--- src/rtl/fifo_pkg.sv ---
// Shared definitions for param_fifo: default geometry, status-bus bit
// positions and a constant-evaluable ceil(log2) helper.
package fifo_pkg;

    localparam int DEF_DATA_W = 32'd32;
    localparam int DEF_DEPTH  = 32'd8;

    // Bit positions of the packed status vector {almost_empty, almost_full, empty, full}
    localparam int ST_FULL   = 32'd0;
    localparam int ST_EMPTY  = 32'd1;
    localparam int ST_AFULL  = 32'd2;
    localparam int ST_AEMPTY = 32'd3;
    localparam int ST_W      = 32'd4;

    // Number of bits needed to address 'value' entries (value >= 2)
    function automatic int clog2(input int value);
        int res;
        int rem;
        res = 32'd0;
        rem = value - 32'd1;
        while (rem > 32'd0) begin
            res = res + 32'd1;
            rem = rem >> 1;
        end
        return res;
    endfunction

endpackage

--- src/rtl/param_fifo_if.sv ---
// Handshake/data bundle between a producer/consumer pair and param_fifo.
// master: the side that issues requests; slave: the FIFO itself.
interface param_fifo_if
    import fifo_pkg::*;
#(
    parameter int DATA_W = DEF_DATA_W,
    parameter int DEPTH  = DEF_DEPTH
);
    localparam int AW = clog2(DEPTH);

    logic              flush;
    logic              wr_en;
    logic [DATA_W-1:0] d_in;
    logic              rd_en;
    logic [DATA_W-1:0] d_out;
    logic [AW:0]       data_count;
    logic              full;
    logic              empty;
    logic              almost_full;
    logic              almost_empty;
    logic              wr_ack;
    logic              wr_err;
    logic              rd_ack;
    logic              rd_err;

    modport master (
        output flush, wr_en, d_in, rd_en,
        input  d_out, data_count, full, empty, almost_full, almost_empty,
               wr_ack, wr_err, rd_ack, rd_err
    );

    modport slave (
        input  flush, wr_en, d_in, rd_en,
        output d_out, data_count, full, empty, almost_full, almost_empty,
               wr_ack, wr_err, rd_ack, rd_err
    );

endinterface

--- src/rtl/fifo_mem.sv ---
// DEPTH x DATA_W storage: one synchronous write port, one asynchronous
// read port. Contents are intentionally not reset.
module fifo_mem
    import fifo_pkg::*;
#(
    parameter int DATA_W = DEF_DATA_W,
    parameter int DEPTH  = DEF_DEPTH
) (
    input  logic                    clk,
    input  logic                    we,
    input  logic [clog2(DEPTH)-1:0] waddr,
    input  logic [DATA_W-1:0]       wdata,
    input  logic [clog2(DEPTH)-1:0] raddr,
    output logic [DATA_W-1:0]       rdata
);

    logic [DATA_W-1:0] mem_q [DEPTH];

    // Store write data at the write address when a write is accepted
    always_ff @(posedge clk) begin
        if (we) begin
            mem_q[waddr] <= wdata;
        end
    end

    assign rdata = mem_q[raddr];

endmodule

--- src/rtl/param_fifo.sv ---
// Parametrised synchronous FIFO with registered occupancy, almost-full /
// almost-empty flags, synchronous flush and ack/err handshake pulses.
// Optional macro FIFO_FWFT_EN selects first-word-fall-through output;
// without it d_out is a registered read, valid the cycle after rd_ack's edge.
module param_fifo
    import fifo_pkg::*;
#(
    parameter int DATA_W   = DEF_DATA_W,
    parameter int DEPTH    = DEF_DEPTH,
    parameter int AF_LEVEL = DEPTH - 32'd2,
    parameter int AE_LEVEL = 32'd2
) (
    input  logic         clk,
    input  logic         reset_n,
    param_fifo_if.slave  bus
);

    localparam int AW = clog2(DEPTH);
    localparam logic [AW:0] DEPTH_C = DEPTH[AW:0];
    localparam logic [AW:0] AF_C    = AF_LEVEL[AW:0];
    localparam logic [AW:0] AE_C    = AE_LEVEL[AW:0];
    localparam logic [AW:0] ZERO_C  = {(AW+1){1'b0}};

    // Flag vector for a given occupancy; used for next-state and reset values
    function automatic logic [ST_W-1:0] flags_of(input logic [AW:0] cnt);
        logic [ST_W-1:0] f;
        f            = {ST_W{1'b0}};
        f[ST_FULL]   = (cnt == DEPTH_C);
        f[ST_EMPTY]  = (cnt == ZERO_C);
        f[ST_AFULL]  = (cnt >= AF_C);
        f[ST_AEMPTY] = (cnt <= AE_C);
        return f;
    endfunction

    logic [AW-1:0]     wr_ptr_q, wr_ptr_d;
    logic [AW-1:0]     rd_ptr_q, rd_ptr_d;
    logic [AW:0]       count_q, count_d;
    logic [ST_W-1:0]   status_q, status_d;
    logic              wr_ack_q, wr_ack_d;
    logic              wr_err_q, wr_err_d;
    logic              rd_ack_q, rd_ack_d;
    logic              rd_err_q, rd_err_d;
    logic              wr_acc_s;
    logic              rd_acc_s;
    logic              mem_we_s;
    logic [DATA_W-1:0] rdata_s;

    fifo_mem #(
        .DATA_W (DATA_W),
        .DEPTH  (DEPTH)
    ) u_mem (
        .clk   (clk),
        .we    (mem_we_s),
        .waddr (wr_ptr_q),
        .wdata (bus.d_in),
        .raddr (rd_ptr_q),
        .rdata (rdata_s)
    );

    // Acceptance: a read needs data; a write needs space, or a same-cycle
    // read that frees the slot (a full FIFO is never empty since DEPTH >= 2)
    always_comb begin
        rd_acc_s = bus.rd_en & ~status_q[ST_EMPTY];
        wr_acc_s = bus.wr_en & (~status_q[ST_FULL] | bus.rd_en);
        mem_we_s = wr_acc_s & ~bus.flush;
    end

    // Next-state for pointers, occupancy, flags and handshake pulses; flush wins
    always_comb begin
        wr_ptr_d = wr_ptr_q;
        rd_ptr_d = rd_ptr_q;
        count_d  = count_q;
        status_d = status_q;
        wr_ack_d = 1'b0;
        wr_err_d = 1'b0;
        rd_ack_d = 1'b0;
        rd_err_d = 1'b0;
        if (bus.flush) begin
            wr_ptr_d = {AW{1'b0}};
            rd_ptr_d = {AW{1'b0}};
            count_d  = ZERO_C;
            status_d = flags_of(ZERO_C);
        end else begin
            if (wr_acc_s) begin
                wr_ptr_d = wr_ptr_q + {{(AW-1){1'b0}}, 1'b1};
            end else begin
                wr_ptr_d = wr_ptr_q;
            end
            if (rd_acc_s) begin
                rd_ptr_d = rd_ptr_q + {{(AW-1){1'b0}}, 1'b1};
            end else begin
                rd_ptr_d = rd_ptr_q;
            end
            count_d  = count_q + {{AW{1'b0}}, wr_acc_s} - {{AW{1'b0}}, rd_acc_s};
            status_d = flags_of(count_d);
            wr_ack_d = wr_acc_s;
            wr_err_d = bus.wr_en & ~wr_acc_s;
            rd_ack_d = rd_acc_s;
            rd_err_d = bus.rd_en & ~rd_acc_s;
        end
    end

    // Control state registers with asynchronous reset
    always_ff @(posedge clk or negedge reset_n) begin
        if (!reset_n) begin
            wr_ptr_q <= {AW{1'b0}};
            rd_ptr_q <= {AW{1'b0}};
            count_q  <= ZERO_C;
            status_q <= flags_of(ZERO_C);
            wr_ack_q <= 1'b0;
            wr_err_q <= 1'b0;
            rd_ack_q <= 1'b0;
            rd_err_q <= 1'b0;
        end else begin
            wr_ptr_q <= wr_ptr_d;
            rd_ptr_q <= rd_ptr_d;
            count_q  <= count_d;
            status_q <= status_d;
            wr_ack_q <= wr_ack_d;
            wr_err_q <= wr_err_d;
            rd_ack_q <= rd_ack_d;
            rd_err_q <= rd_err_d;
        end
    end

`ifdef FIFO_FWFT_EN
    // Head of queue is always presented; forced to zero while empty
    always_comb begin
        if (status_q[ST_EMPTY]) begin
            bus.d_out = {DATA_W{1'b0}};
        end else begin
            bus.d_out = rdata_s;
        end
    end
`else
    logic [DATA_W-1:0] dout_q, dout_d;

    // Capture the head word on an accepted read; hold otherwise (including flush)
    always_comb begin
        if (rd_acc_s && !bus.flush) begin
            dout_d = rdata_s;
        end else begin
            dout_d = dout_q;
        end
    end

    // Registered read data with asynchronous reset
    always_ff @(posedge clk or negedge reset_n) begin
        if (!reset_n) begin
            dout_q <= {DATA_W{1'b0}};
        end else begin
            dout_q <= dout_d;
        end
    end

    assign bus.d_out = dout_q;
`endif

    assign bus.data_count   = count_q;
    assign bus.full         = status_q[ST_FULL];
    assign bus.empty        = status_q[ST_EMPTY];
    assign bus.almost_full  = status_q[ST_AFULL];
    assign bus.almost_empty = status_q[ST_AEMPTY];
    assign bus.wr_ack       = wr_ack_q;
    assign bus.wr_err       = wr_err_q;
    assign bus.rd_ack       = rd_ack_q;
    assign bus.rd_err       = rd_err_q;

endmodule
--- src/flat_wrapper.sv ---
// flat-port wrapper written by rule: the top's interface ports become plain ports
module param_fifo_flat import fifo_pkg::*;
#(
    parameter int DATA_W   = DEF_DATA_W,
    parameter int DEPTH    = DEF_DEPTH,
    parameter int AF_LEVEL = DEPTH - 32'd2,
    parameter int AE_LEVEL = 32'd2
)
  (clk, reset_n, bus_flush, bus_wr_en, bus_d_in, bus_rd_en, bus_d_out, bus_data_count, bus_full, bus_empty, bus_almost_full, bus_almost_empty, bus_wr_ack, bus_wr_err, bus_rd_ack, bus_rd_err);
  param_fifo_if #(.DATA_W(DATA_W), .DEPTH(DEPTH)) bus_i ();
  input  logic clk;
  input  logic reset_n;
  input wire logic [$bits(bus_i.flush)-1:0] bus_flush;
  input wire logic [$bits(bus_i.wr_en)-1:0] bus_wr_en;
  input wire logic [$bits(bus_i.d_in)-1:0] bus_d_in;
  input wire logic [$bits(bus_i.rd_en)-1:0] bus_rd_en;
  output wire logic [$bits(bus_i.d_out)-1:0] bus_d_out;
  output wire logic [$bits(bus_i.data_count)-1:0] bus_data_count;
  output wire logic [$bits(bus_i.full)-1:0] bus_full;
  output wire logic [$bits(bus_i.empty)-1:0] bus_empty;
  output wire logic [$bits(bus_i.almost_full)-1:0] bus_almost_full;
  output wire logic [$bits(bus_i.almost_empty)-1:0] bus_almost_empty;
  output wire logic [$bits(bus_i.wr_ack)-1:0] bus_wr_ack;
  output wire logic [$bits(bus_i.wr_err)-1:0] bus_wr_err;
  output wire logic [$bits(bus_i.rd_ack)-1:0] bus_rd_ack;
  output wire logic [$bits(bus_i.rd_err)-1:0] bus_rd_err;
  assign bus_i.flush = bus_flush;
  assign bus_i.wr_en = bus_wr_en;
  assign bus_i.d_in = bus_d_in;
  assign bus_i.rd_en = bus_rd_en;
  assign bus_d_out = bus_i.d_out;
  assign bus_data_count = bus_i.data_count;
  assign bus_full = bus_i.full;
  assign bus_empty = bus_i.empty;
  assign bus_almost_full = bus_i.almost_full;
  assign bus_almost_empty = bus_i.almost_empty;
  assign bus_wr_ack = bus_i.wr_ack;
  assign bus_wr_err = bus_i.wr_err;
  assign bus_rd_ack = bus_i.rd_ack;
  assign bus_rd_err = bus_i.rd_err;
  param_fifo #(.DATA_W(DATA_W), .DEPTH(DEPTH), .AF_LEVEL(AF_LEVEL), .AE_LEVEL(AE_LEVEL)) u_core (.clk(clk), .reset_n(reset_n), .bus(bus_i));
endmodule
--- config.mk ---
export PLATFORM = ihp-sg13g2
export DESIGN_NAME = param_fifo_flat
export DESIGN_NICKNAME = d
export VERILOG_FILES = /design/src/rtl/fifo_pkg.sv /design/src/rtl/param_fifo_if.sv /design/src/rtl/fifo_mem.sv /design/src/rtl/param_fifo.sv /design/src/flat_wrapper.sv
export SDC_FILE = /design/constraint.sdc
export NUM_CORES = 1
export LEC_CHECK = 0
export ABC_CLOCK_PERIOD_IN_PS = 1450
export BUFFER_PORTS_ARGS = -buffer_cell sg13g2_buf_2
export CAP_MARGIN = 25
export CORE_MARGIN = 20
export CORE_UTILIZATION = 60
export DETAILED_ROUTE_END_ITERATION = 8
export GPL_TIMING_DRIVEN = 0
export PLACE_DENSITY = 0.83
export SYNTH_ARGS = -nofsm -noshare
export SYNTH_HDL_FRONTEND = slang
export SYNTH_HIERARCHICAL = 1
export SYNTH_SLANG_ARGS = --single-unit
--- constraint.sdc ---
create_clock -name clk -period 1.45 [get_ports clk]
set_input_delay 0.2175 -clock clk [delete_from_list [all_inputs] [get_ports clk]]
set_output_delay 0.2175 -clock clk [all_outputs]
set_load 0.05 [all_outputs]
==> flow_summary.json, run 1 <==
{
  "outcome": "finished clean",
  "ir_drop_uv": 7210,
  "floorplan.rows": 53,
  "ys_seq_elements": 306,
  "drv_cap": 0,
  "dieWidth_um": 246,
  "synth.most_common_cell": "dfrbpq_1",
  "viasPerCell": 5.91,
  "num-fill-cells": 1488,
  "synth_ff_type": "dfrbpq_1",
  "finalCritPeriodShare_pct": 98.5,
  "final_max_slew_viol_count": 0,
  "stdcell_count": 1298,
  "core_area_sq_mm": 0.0412,
  "total_power_uw": 25100,
  "place_area_sq_mm": 0.0281,
  "dieArea_sq_mm": 0.0604,
  "detailedRoute.firstPassIterationCount": 4,
  "tapCellCount": 0,
  "rrSetupSlack_ns": 0.04,
  "syn_area_sq_mm": 0.0254,
  "hold_path_depth": 3,
  "gr-total-overflow": 0,
  "arrival_ns": 1.61,
  "cp_top_family": "buffers and inverters",
  "rsz0062_at_grt": "true",
  "hpwl_um": 31200,
  "path_common_cell": "buf_8",
  "start_util_pct": 61.7,
  "yosys-mux-area-fraction_pct": 33.1,
  "worst_path_max_delay_cell": "mux2_2",
  "drt_iter0_drc": 350,
  "max_freq_ghz": 0.700,
  "syn_inst": 860,
  "endpoint": "u_core/u_mem/mem_q[4][7]",
  "cts_hold_buffers": 0,
  "htree_levels": 3,
  "worstMarginPinSlew_ns": 0.374,
  "antenna_found_initial": 0,
  "grt_max_degree": 9,
  "numCtsBuffers": 48,
  "powerDensity_mw_per_mm2": 817,
  "startpoint_type": "primary input",
  "drv_fanout": 0,
  "crit_start": "bus_rd_en",
  "grt_use_total_pct": 9.40,
  "critPathRequiredTime_ns": 1.63,
  "yosysSeqAreaShare_pct": 59.0,
  "drc": 0,
  "p_leak_uw": 0.922,
  "synthSimpleGateAreaFrac_pct": 2.19,
  "grt_pass1_vias": 8602,
  "grt_use_metal2_pct": 23.7,
  "antenna_cells": 0,
  "die_y_um": 246,
  "area_delta_synth_final_pct": 20.9,
  "crit_buf_inv": 7,
  "clkLatencyLatePin_ns": 0.31,
  "cts_buffer_depth": 3,
  "cts.sinks": 306,
  "grt_util_metal3_pct": 14.7,
  "drive_gt1_share_pct": 21.5,
  "rr_worst_depth": 10,
  "synth_compound_area_share_pct": 0.278,
  "wl_um": 43300,
  "design_area_sq_mm": 0.0307,
  "dr_total_vias": 7672,
  "use_metal4_pct": 0.158,
  "fin_nets": 1335,
  "critPathMaxStageDelay_ns": 0.22,
  "synth_comb_area_leader": "multiplexers",
  "yosysUniqueCellTypes": 33,
  "clk_pin_slew_ns": 0.03,
  "port_buffers": 48,
  "synth.avg_cell_area_sq_um": 29.5,
  "synth_top_area_cell": "dfrbpq_1",
  "clockRootBuffer": "buf_8",
  "synthTopCellsByArea": "dfrbpq_1 (59%), mux2_1 (18%), mux4_1 (9.6%)",
  "grt_pass1_wl_um": 65400,
  "ys_warn_count": 5,
  "ioPinCount": 81,
  "tritoncts": "done",
  "cp.depth": 13,
  "ant_nets": 0,
  "wl_per_cell_um": 33.4,
  "dp_cells": 1218,
  "synth_commonest_cells": "dfrbpq_1 (306), mux2_1 (258), mux2_2 (65)",
  "period_needed_ns": 1.43,
  "end_kind": "flop",
  "crit_type": "in2reg",
  "synth_xor_xnor_area_share_pct": 0.571,
  "slew-limit-headroom_pct": 85.1,
  "rr_startpoint": "u_core/status_q[0]",
  "hold_path.class": "in2reg",
  "finalHoldViolCount": 0,
  "crit_fanout": 8,
  "r2r_end": "u_core/u_mem/mem_q[4][7]",
  "crit_chain": "buf_2 -> buf_8 -> buf_4 -> nand2b_2 -> nand2_2 -> nor2_2 -> buf_1 -> nand2b_2 -> nor2_2 -> buf_8 -> buf_8 -> buf_2 -> mux2_2",
  "gp_congestion": 0.524,
  "skew_ns": 0.00737,
  "setup_viol": 0,
  "yosysTopAreaCellShare_pct": 59.0,
  "grt_busiest_layer": "Metal2"
}
## cell type report
| class | count | area (sq um) | share of cell area [%] |
|---|---|---|---|
| buffer | 84 | 1180 | 3.84 |
| clock buffer | 50 | 2070 | 6.75 |
| inverter | 7 | 38.1 | 0.124 |
| multi-input combinational | 462 | 9200 | 30.0 |
| sequential | 306 | 15000 | 48.8 |
| tie | 256 | 1860 | 6.05 |
| timing repair buffer | 133 | 1370 | 4.46 |
## layer usage
metal / up-vias / part of all wire, % / wire length (um)
Metal1: 4078 / - / -
Metal5: - / 0 / 0
Metal4: 0 / 2.2 / 957
Metal3: 98 / 43 / 18700
Metal2: 3496 / 55 / 23600
## worst min-delay path by stage
| stage | startpoint | end | slack [ns] |
|---|---|---|---|
| final | bus_flush | u_core/rd_ptr_q[2] | 0.18 |
| after global routing | bus_flush | u_core/wr_ptr_q[2] | 0.17 |
| after CTS | bus_flush | u_core/rd_ptr_q[2] | 0.15 |
| after detailed placement | u_core/bus.d_out[5] | u_core/bus.d_out[5] | 0.31 |
| after global placement | u_core/u_mem/mem_q[3][0] | u_core/u_mem/mem_q[3][0] | 0.31 |
| after floorplan | u_core/u_mem/mem_q[5][10] | u_core/u_mem/mem_q[5][10] | 0.30 |
## report_power, final
part	switching [uW]	internal, uW
clock network	2380	4550
registers	627	13800
logic	1760	1970
## logic make-up after synthesis
family | count (synthesis)
DFF | 306
and+or+nand+nor | 58
AOI/OAI and AO/OA | 7
muxes | 387
other | 1
xor gates and xnor gates | 10
buffers and inverters | 91
## worst reg2reg max path, stage by stage (launching register included)
cell and delay [ns]:
dfrbpq_2 0.19, nand2b_2 0.05, nand2_2 0.07, nor2_2 0.07, buf_1 0.13, nand2b_2 0.11, nor2_2 0.10, buf_8 0.10
buf_8 0.08, buf_2 0.17, mux2_2 0.22
## flip-flops by register name (all words and copies together), names as in the netlist
signal	cells
u_core/bus.d_out	32
u_core/bus.data_count	4
u_core/bus.rd_ack	1
u_core/bus.rd_err	1
u_core/bus.wr_ack	1
u_core/bus.wr_err	1
u_core/rd_ptr_q	3
u_core/status_q	4
u_core/u_mem/mem_q	256
u_core/wr_ptr_q	3
## through the flow
stage               util [%]  setup TNS, ns  hold slack, ns  worst slack, ns
floorplan                  -              0           0.299            0.106
global placement        67.3         -34.97           0.308           -0.230
detailed placement      68.2        -152.73           0.309           -0.762
CTS                     74.4              0           0.150           0.0149
global route            74.6          -1.19           0.172          -0.0466
finish                  74.6              0           0.181           0.0220
## cell usage in the layout, fill, tap and decap left out, types with 2 or more instances in the layout
cell | synthesis | layout
and3_1 | 2 | 2
buf_1 | 37 | 68
buf_16 | 0 | 41
buf_2 | 8 | 88
buf_4 | 9 | 20
buf_8 | 30 | 50
dfrbpq_1 | 306 | 305
inv_1 | 7 | 7
mux2_1 | 258 | 258
mux2_2 | 65 | 65
mux4_1 | 64 | 64
nand2_1 | 6 | 4
nand2_2 | 0 | 2
nand2b_1 | 5 | 4
nand2b_2 | 1 | 2
nand3_1 | 9 | 9
nand3b_1 | 3 | 3
nand4_1 | 4 | 4
nor2_1 | 11 | 10
nor2_2 | 6 | 7
nor3_1 | 2 | 2
o21ai_1 | 4 | 4
or2_1 | 3 | 3
tiehi | 1 | 256
xnor2_1 | 3 | 3
xor2_1 | 7 | 7
## what timing repair did
action / CTS / global route
setup buffers: 27 / 4
cloned: 0 / 0
setup endpoints to repair: 248 / 211
pin swaps: 7 / 1
gates resized for setup: 53 / 18
Power figures use the tool's default switching activity.
==> inputs of run 2 (changes only) <==
--- a/config.mk
+++ b/config.mk
@@ -8,12 +8,13 @@
 export ABC_CLOCK_PERIOD_IN_PS = 1450
 export BUFFER_PORTS_ARGS = -buffer_cell sg13g2_buf_2
 export CAP_MARGIN = 25
+export CELL_PAD_IN_SITES_DETAIL_PLACEMENT = 0
+export CELL_PAD_IN_SITES_GLOBAL_PLACEMENT = 1
 export CORE_MARGIN = 20
-export CORE_UTILIZATION = 60
+export CORE_UTILIZATION = 52
 export DETAILED_ROUTE_END_ITERATION = 8
 export GPL_TIMING_DRIVEN = 0
 export PLACE_DENSITY = 0.83
 export SYNTH_ARGS = -nofsm -noshare
 export SYNTH_HDL_FRONTEND = slang
-export SYNTH_HIERARCHICAL = 1
 export SYNTH_SLANG_ARGS = --single-unit
==> run 2 against run 1 <==
Net effect:
- hold slack worse by 0.090 ns
- critical endpoint is now u_core.u_mem.mem_q[6][27]
- largest power group unchanged
- setup slack improved by 0.051 ns
- fmax increased by 3.7%
- clock-buffer cell count unchanged
- via count grew 5.2%
- critical path depth shrank 4
- cell count is 5.2% higher
==> flow_summary.json, run 2 <==
{
  "skew_ns": 0.00761,
  "p_leak_uw": 1.30,
  "rsz0062_at_grt": "false",
  "yosysTopAreaCellShare_pct": 59.5,
  "arrival_ns": 1.56,
  "core_area_sq_mm": 0.0474,
  "dieArea_sq_mm": 0.0676,
  "powerDensity_mw_per_mm2": 829,
  "floorplan.rows": 57,
  "post-route-util_pct": 64.4,
  "synth_top_area_cell": "dfrbpq_1",
  "hold_path.class": "in2reg",
  "period_needed_ns": 1.38,
  "slew-limit-headroom_pct": 87.1,
  "tapCellCount": 0,
  "dp_cells": 1306,
  "num-fill-cells": 2092,
  "p_sw_share_pct": 19.6,
  "synth.avg_cell_area_sq_um": 26.7,
  "dieWidth_um": 260,
  "setup_tns_ns": 0,
  "setup_viol": 0,
  "dr_total_vias": 8071,
  "gr-total-overflow": 0,
  "crit_type": "reg2reg",
  "start_util_pct": 53.2,
  "numCtsBuffers": 48,
  "yosysSeqAreaShare_pct": 59.5,
  "syn_inst": 943,
  "drive_gt1_share_pct": 15.8,
  "hpwl_um": 35400,
  "drv_fanout": 0,
  "drt_iter0_drc": 254,
  "end_kind": "flop",
  "wl_per_cell_um": 34.7,
  "synth_ff_type": "dfrbpq_1",
  "cts.sinks": 306,
  "yosysUniqueCellTypes": 31,
  "die_y_um": 260,
  "area_delta_synth_final_pct": 21.2,
  "clockPowerShare_pct": 27.6,
  "pwr-share-seq_pct": 57.4,
  "finalCritPeriodShare_pct": 95.0,
  "port_buffers": 45,
  "place_ws_ns": -0.720,
  "grt_max_degree": 9,
  "grt_use_total_pct": 9.14,
  "clockRootBuffer": "buf_8",
  "final_max_slew_viol_count": 0,
  "p_switching_uw": 4970,
  "viasPerCell": 5.91,
  "fin_nets": 1402,
  "ir_drop_uv": 10700,
  "synth.most_common_cell": "dfrbpq_1",
  "clkLatencyLatePin_ns": 0.31,
  "final_common_cell": "dfrbpq_1",
  "gp_congestion": 0.518,
  "critPathRequiredTime_ns": 1.63,
  "clk_pin_slew_ns": 0.03,
  "cts_buffer_depth": 3,
  "detailedRoute.firstPassIterationCount": 4,
  "htree_levels": 3,
  "setup_ws_ns": 0.0731,
  "drc": 0,
  "grt_pass1_vias": 8853,
  "ioPinCount": 81,
  "startpoint_type": "flop",
  "drv_cap": 0,
  "antenna_found_initial": 0,
  "outcome": "finished clean",
  "ys_warn_count": 1,
  "wl_um": 47300,
  "syn_area_sq_mm": 0.0252,
  "final_cell_mix": "dfrbpq_1 (304), tiehi (256), mux2_1 (250)",
  "ys_seq_elements": 306,
  "largest_reg_flops": 256,
  "regMostFlops": "u_core.u_mem.mem_q",
  "crit_fanout": 8,
  "grt_pass1_wl_um": 70000,
  "tritoncts": "done",
  "synth_commonest_cells": "dfrbpq_1 (306), mux2_1 (250), a21oi_1 (68)",
  "finalHoldViolCount": 0,
  "internal_power_uw": 20300,
  "power_frac_comb_pct": 15.1,
  "antenna_cells": 0,
  "synthTopCellsByArea": "dfrbpq_1 (60%), mux2_1 (18%), mux4_1 (9.7%)",
  "whs_ns": 0.0918,
  "max_freq_ghz": 0.726,
  "stdcell_count": 1365,
  "worstMarginPinSlew_ns": 0.324,
  "ant_nets": 0
}
-- run 2: changes by cell type after synthesis, sizes merged, moves of 3 or more --
cell,before,now
a21oi,2,68
mux2,323,259
nor2b,2,35
nor2,17,44
buf,84,104
nor3,2,7
inv,7,11
nand3,9,5
nand4,4,7
xor2,7,4
-- run 2: power by group through the flow --
stage          combinational (uW)  sequential (uW)  clock (uW)
6_report                     3810            14500        6980
5_1_grt                      4100            14700        7300
4_1_cts                      3820            14500        7010
3_5_place_dp                 3760            14600           0
3_3_place_gp                 3640            14600           0
2_1_floorplan                2140            15100           0
-- run 2: worst paths after layout --
path	startpoint	endpoint	slack, ns	cells past startpoint
max	u_core.status_q[0]	u_core.u_mem.mem_q[6][27]	0.07	9
min	bus_rd_en	u_core.bus.rd_err	0.09	3
max reg2reg	u_core.status_q[0]	u_core.u_mem.mem_q[6][27]	0.07	9
min reg2reg	u_core.bus.d_out[1]	u_core.bus.d_out[1]	0.30	2
max in group asynchronous	reset_n	u_core.rd_ptr_q[1]	0.39	4
min in group asynchronous	reset_n	u_core.bus.d_out[15]	0.36	2
-- run 2: timing repair --
item,4_1_cts,5_1_grt
hold buffers,0,0
setup buffers,9,2
setup endpoints to repair,227,209
gates resized for setup,66,41
pin swaps,4,1
-- run 2: final cells by class --
class	instances	area (sq um)	area share (%)
clock buffers	50	2070	6.79
repair buffers	119	1380	4.53
plain buffers	102	1140	3.74
flip-flops and latches	306	15000	49.1
inverters	11	59.9	0.196
multi-input cells	521	9000	29.5
tie cells	256	1860	6.09
-- run 2: cells by family after synthesis --
logic type / synth area share [%]
AOI/OAI and AO/OA: 2.74
xor gates and xnor gates: 0.461
buffers and inverters: 4.75
DFF: 59.5
muxes: 28.4
other: 0.0288
and+or+nand+nor: 4.08
-- run 2: routing by layer --
| metal | track usage, % | vias up | wire length, um |
|---|---|---|---|
| Metal2 | 21.7 | 3719 | 24900 |
| Metal5 | 0 | - | 0 |
| Metal3 | 15.5 | 79 | 22000 |
| Metal1 | - | 4273 | - |
| Metal4 | 0 | 0 | 484 |
-- run 2: stage by stage --
| stage | power (uW) | instance area [sq um] |
|---|---|---|
| 6_report | 25300 | 30500 |
| 5_1_grt | 26100 | 30500 |
| 4_1_cts | 25400 | 30300 |
| 3_5_place_dp | 18400 | 27900 |
| 3_3_place_gp | 18200 | 27400 |
| 2_1_floorplan | 17300 | 27000 |
-- run 2: critical path, cell delays in order (launching register included) --
cell	delay, ns
dfrbpq_1	0.19
nand2b_2	0.07
nor2b_2	0.13
buf_8	0.09
nand2b_2	0.10
nor3_2	0.14
buf_8	0.12
buf_8	0.08
buf_4	0.14
mux2_1	0.18
==> inputs of run 3 (changes only) <==
--- a/config.mk
+++ b/config.mk
@@ -10,7 +10,7 @@
 export CAP_MARGIN = 25
 export CELL_PAD_IN_SITES_DETAIL_PLACEMENT = 0
 export CELL_PAD_IN_SITES_GLOBAL_PLACEMENT = 1
-export CORE_MARGIN = 20
+export CORE_MARGIN = 25
 export CORE_UTILIZATION = 52
 export DETAILED_ROUTE_END_ITERATION = 8
 export GPL_TIMING_DRIVEN = 0
==> run 3 against run 2 <==
Net effect:
- clock-buffer cell count is the same
- fmax shrank 0.83%
- via count is essentially flat
- largest cell class unchanged
- cell count hardly changed
- sequential power is essentially flat
- critical path depth down 1
- largest power group unchanged
- hold slack worse by 0.0045 ns
- wire length hardly changed
- critical endpoint is now u_core.u_mem.mem_q[7][19]
- global-route usage shrank 0.65 points
- combinational power barely moved
- critical path type unchanged
==> flow_summary.json, run 3 (same netlist as run 2, synthesis figures left out) <==
{
  "crit_start": "u_core.status_q[0]",
  "design_area_sq_mm": 0.0305,
  "rrSetupSlack_ns": 0.06,
  "dr_wl_metal3_um": 21800,
  "area_delta_synth_final_pct": 21.1,
  "cts_buffer_depth": 3,
  "tapCellCount": 0,
  "regMostFlops": "u_core.u_mem.mem_q",
  "htree_levels": 3,
  "total_power_uw": 25300,
  "fin_nets": 1403,
  "end_kind": "flop",
  "tritoncts": "done",
  "rr_worst_depth": 8,
  "setup_viol": 0,
  "core_area_sq_mm": 0.0473,
  "dieWidth_um": 270,
  "grt_pass1_vias": 8886,
  "whs_ns": 0.0873,
  "port_buffers": 45,
  "drt-metal2-wl_um": 24800,
  "arrival_ns": 1.57,
  "ir_drop_uv": 10500,
  "dieArea_sq_mm": 0.0729,
  "slew-limit-headroom_pct": 86.4,
  "antenna_found_initial": 0,
  "r2r_end": "u_core.u_mem.mem_q[7][19]",
  "antenna_cells": 0,
  "viasPerCell": 5.91,
  "critPathRequiredTime_ns": 1.63,
  "crit_chain": "nand2b_2 -> nor2b_2 -> buf_8 -> nand4_1 -> buf_1 -> buf_2 -> buf_2 -> mux2_1",
  "final_cell_mix": "dfrbpq_1 (304), tiehi (256), mux2_1 (250)",
  "clk_pin_slew_ns": 0.03,
  "worst_path_max_delay_cell": "dfrbpq_1",
  "start_util_pct": 53.3,
  "grt_use_total_pct": 8.50,
  "clockRootBuffer": "buf_8",
  "hpwl_um": 35500,
  "setup_tns_ns": 0,
  "stdcell_count": 1366,
  "drt_iter0_drc": 312,
  "final_max_slew_viol_count": 0,
  "finalHoldViolCount": 0,
  "largest_reg_flops": 256,
  "die_y_um": 270,
  "gr-total-overflow": 0,
  "place_area_sq_mm": 0.0279,
  "drc": 0,
  "clkLatencyLatePin_ns": 0.31,
  "crit_fanout": 8,
  "grt_max_degree": 9,
  "endpoint": "u_core.u_mem.mem_q[7][19]",
  "numCtsBuffers": 48,
  "floorplan.rows": 57,
  "detailedRoute.firstPassIterationCount": 4,
  "cts.sinks": 306,
  "grt_pass1_wl_um": 69900,
  "gp_congestion": 0.501,
  "metal4RoutedLength_um": 593,
  "ioPinCount": 81,
  "drv_cap": 0,
  "period_needed_ns": 1.39,
  "outcome": "finished clean",
  "drv_fanout": 0,
  "wl_per_cell_um": 34.6,
  "rr_startpoint": "u_core.status_q[0]",
  "finalCritPeriodShare_pct": 95.8,
  "startpoint_type": "flop",
  "dp_cells": 1307,
  "skew_ns": 0.0151,
  "crit_type": "reg2reg",
  "path_common_cell": "buf_2",
  "dr_total_vias": 8073,
  "critPathMaxStageDelay_ns": 0.21,
  "rsz0062_at_grt": "false",
  "wl_um": 47300,
  "p_leak_uw": 1.29,
  "final_common_cell": "dfrbpq_1",
  "powerDensity_mw_per_mm2": 831,
  "hold_path.class": "in2reg",
  "max_freq_ghz": 0.720,
  "drive_gt1_share_pct": 15.6,
  "worstMarginPinSlew_ns": 0.341,
  "ant_nets": 0
}
## run 3: worst min-delay path by stage
stage | from | end | slack, ns | cells after the start
global placement | u_core.bus.d_out[18] | u_core.bus.d_out[18] | 0.29 | 2
global route | bus_rd_en | u_core.bus.rd_err | 0.05 | 3
floorplan | u_core.status_q[1] | u_core.bus.rd_err | 0.28 | 1
CTS | bus_rd_en | u_core.bus.rd_err | 0.06 | 3
detailed placement | u_core.bus.d_out[28] | u_core.bus.d_out[28] | 0.29 | 2
finish | bus_rd_en | u_core.bus.rd_err | 0.09 | 3
## run 3: critical path, delay by kind of cell (launching register included)
kind                   cells  cell delay (ns)
buffers and inverters      4             0.60
AND/OR/NAND/NOR            3             0.26
flip-flops                 1             0.21
multiplexers               1             0.19
## run 3: report_power, final
group          internal, uW  switching [uW]  total [uW]
clock network          4550            2440        6990
logic                  1890            1940        3830
registers             13900             615       14500
## run 3: final cells by class
type,instances,area (sq um)
flip-flops and latches,306,15000
fillers,2096,16800
inverters,11,59.9
multi-input cells,521,9000
tie cells,256,1860
plain buffers,101,1140
clock buffers,50,2070
repair buffers,121,1380
## run 3: metrics by stage
step	utilization, %	setup slack [ns]
2_1_floorplan	-	0.145
3_3_place_gp	58.1	-0.101
3_5_place_dp	59.0	-0.694
4_1_cts	64.1	0.000942
5_1_grt	64.5	0.0000192
6_report	64.5	0.0616
## run 3: routing by layer
metal	track usage (%)	vias to the layer above	part of all wire, %
Metal1	-	4274	-
Metal2	20.1	3711	52
Metal3	14.3	84	46
Metal4	0.0413	4	1.3
Metal5	0	-	0.23
## run 3: repair_timing
action                     in CTS  in global routing
setup endpoints to repair     225                197
setup buffers                   7                  5
hold endpoints to repair        0                  0
resized for setup              68                 32
hold buffers                    0                  0
pin swaps                       4                  4
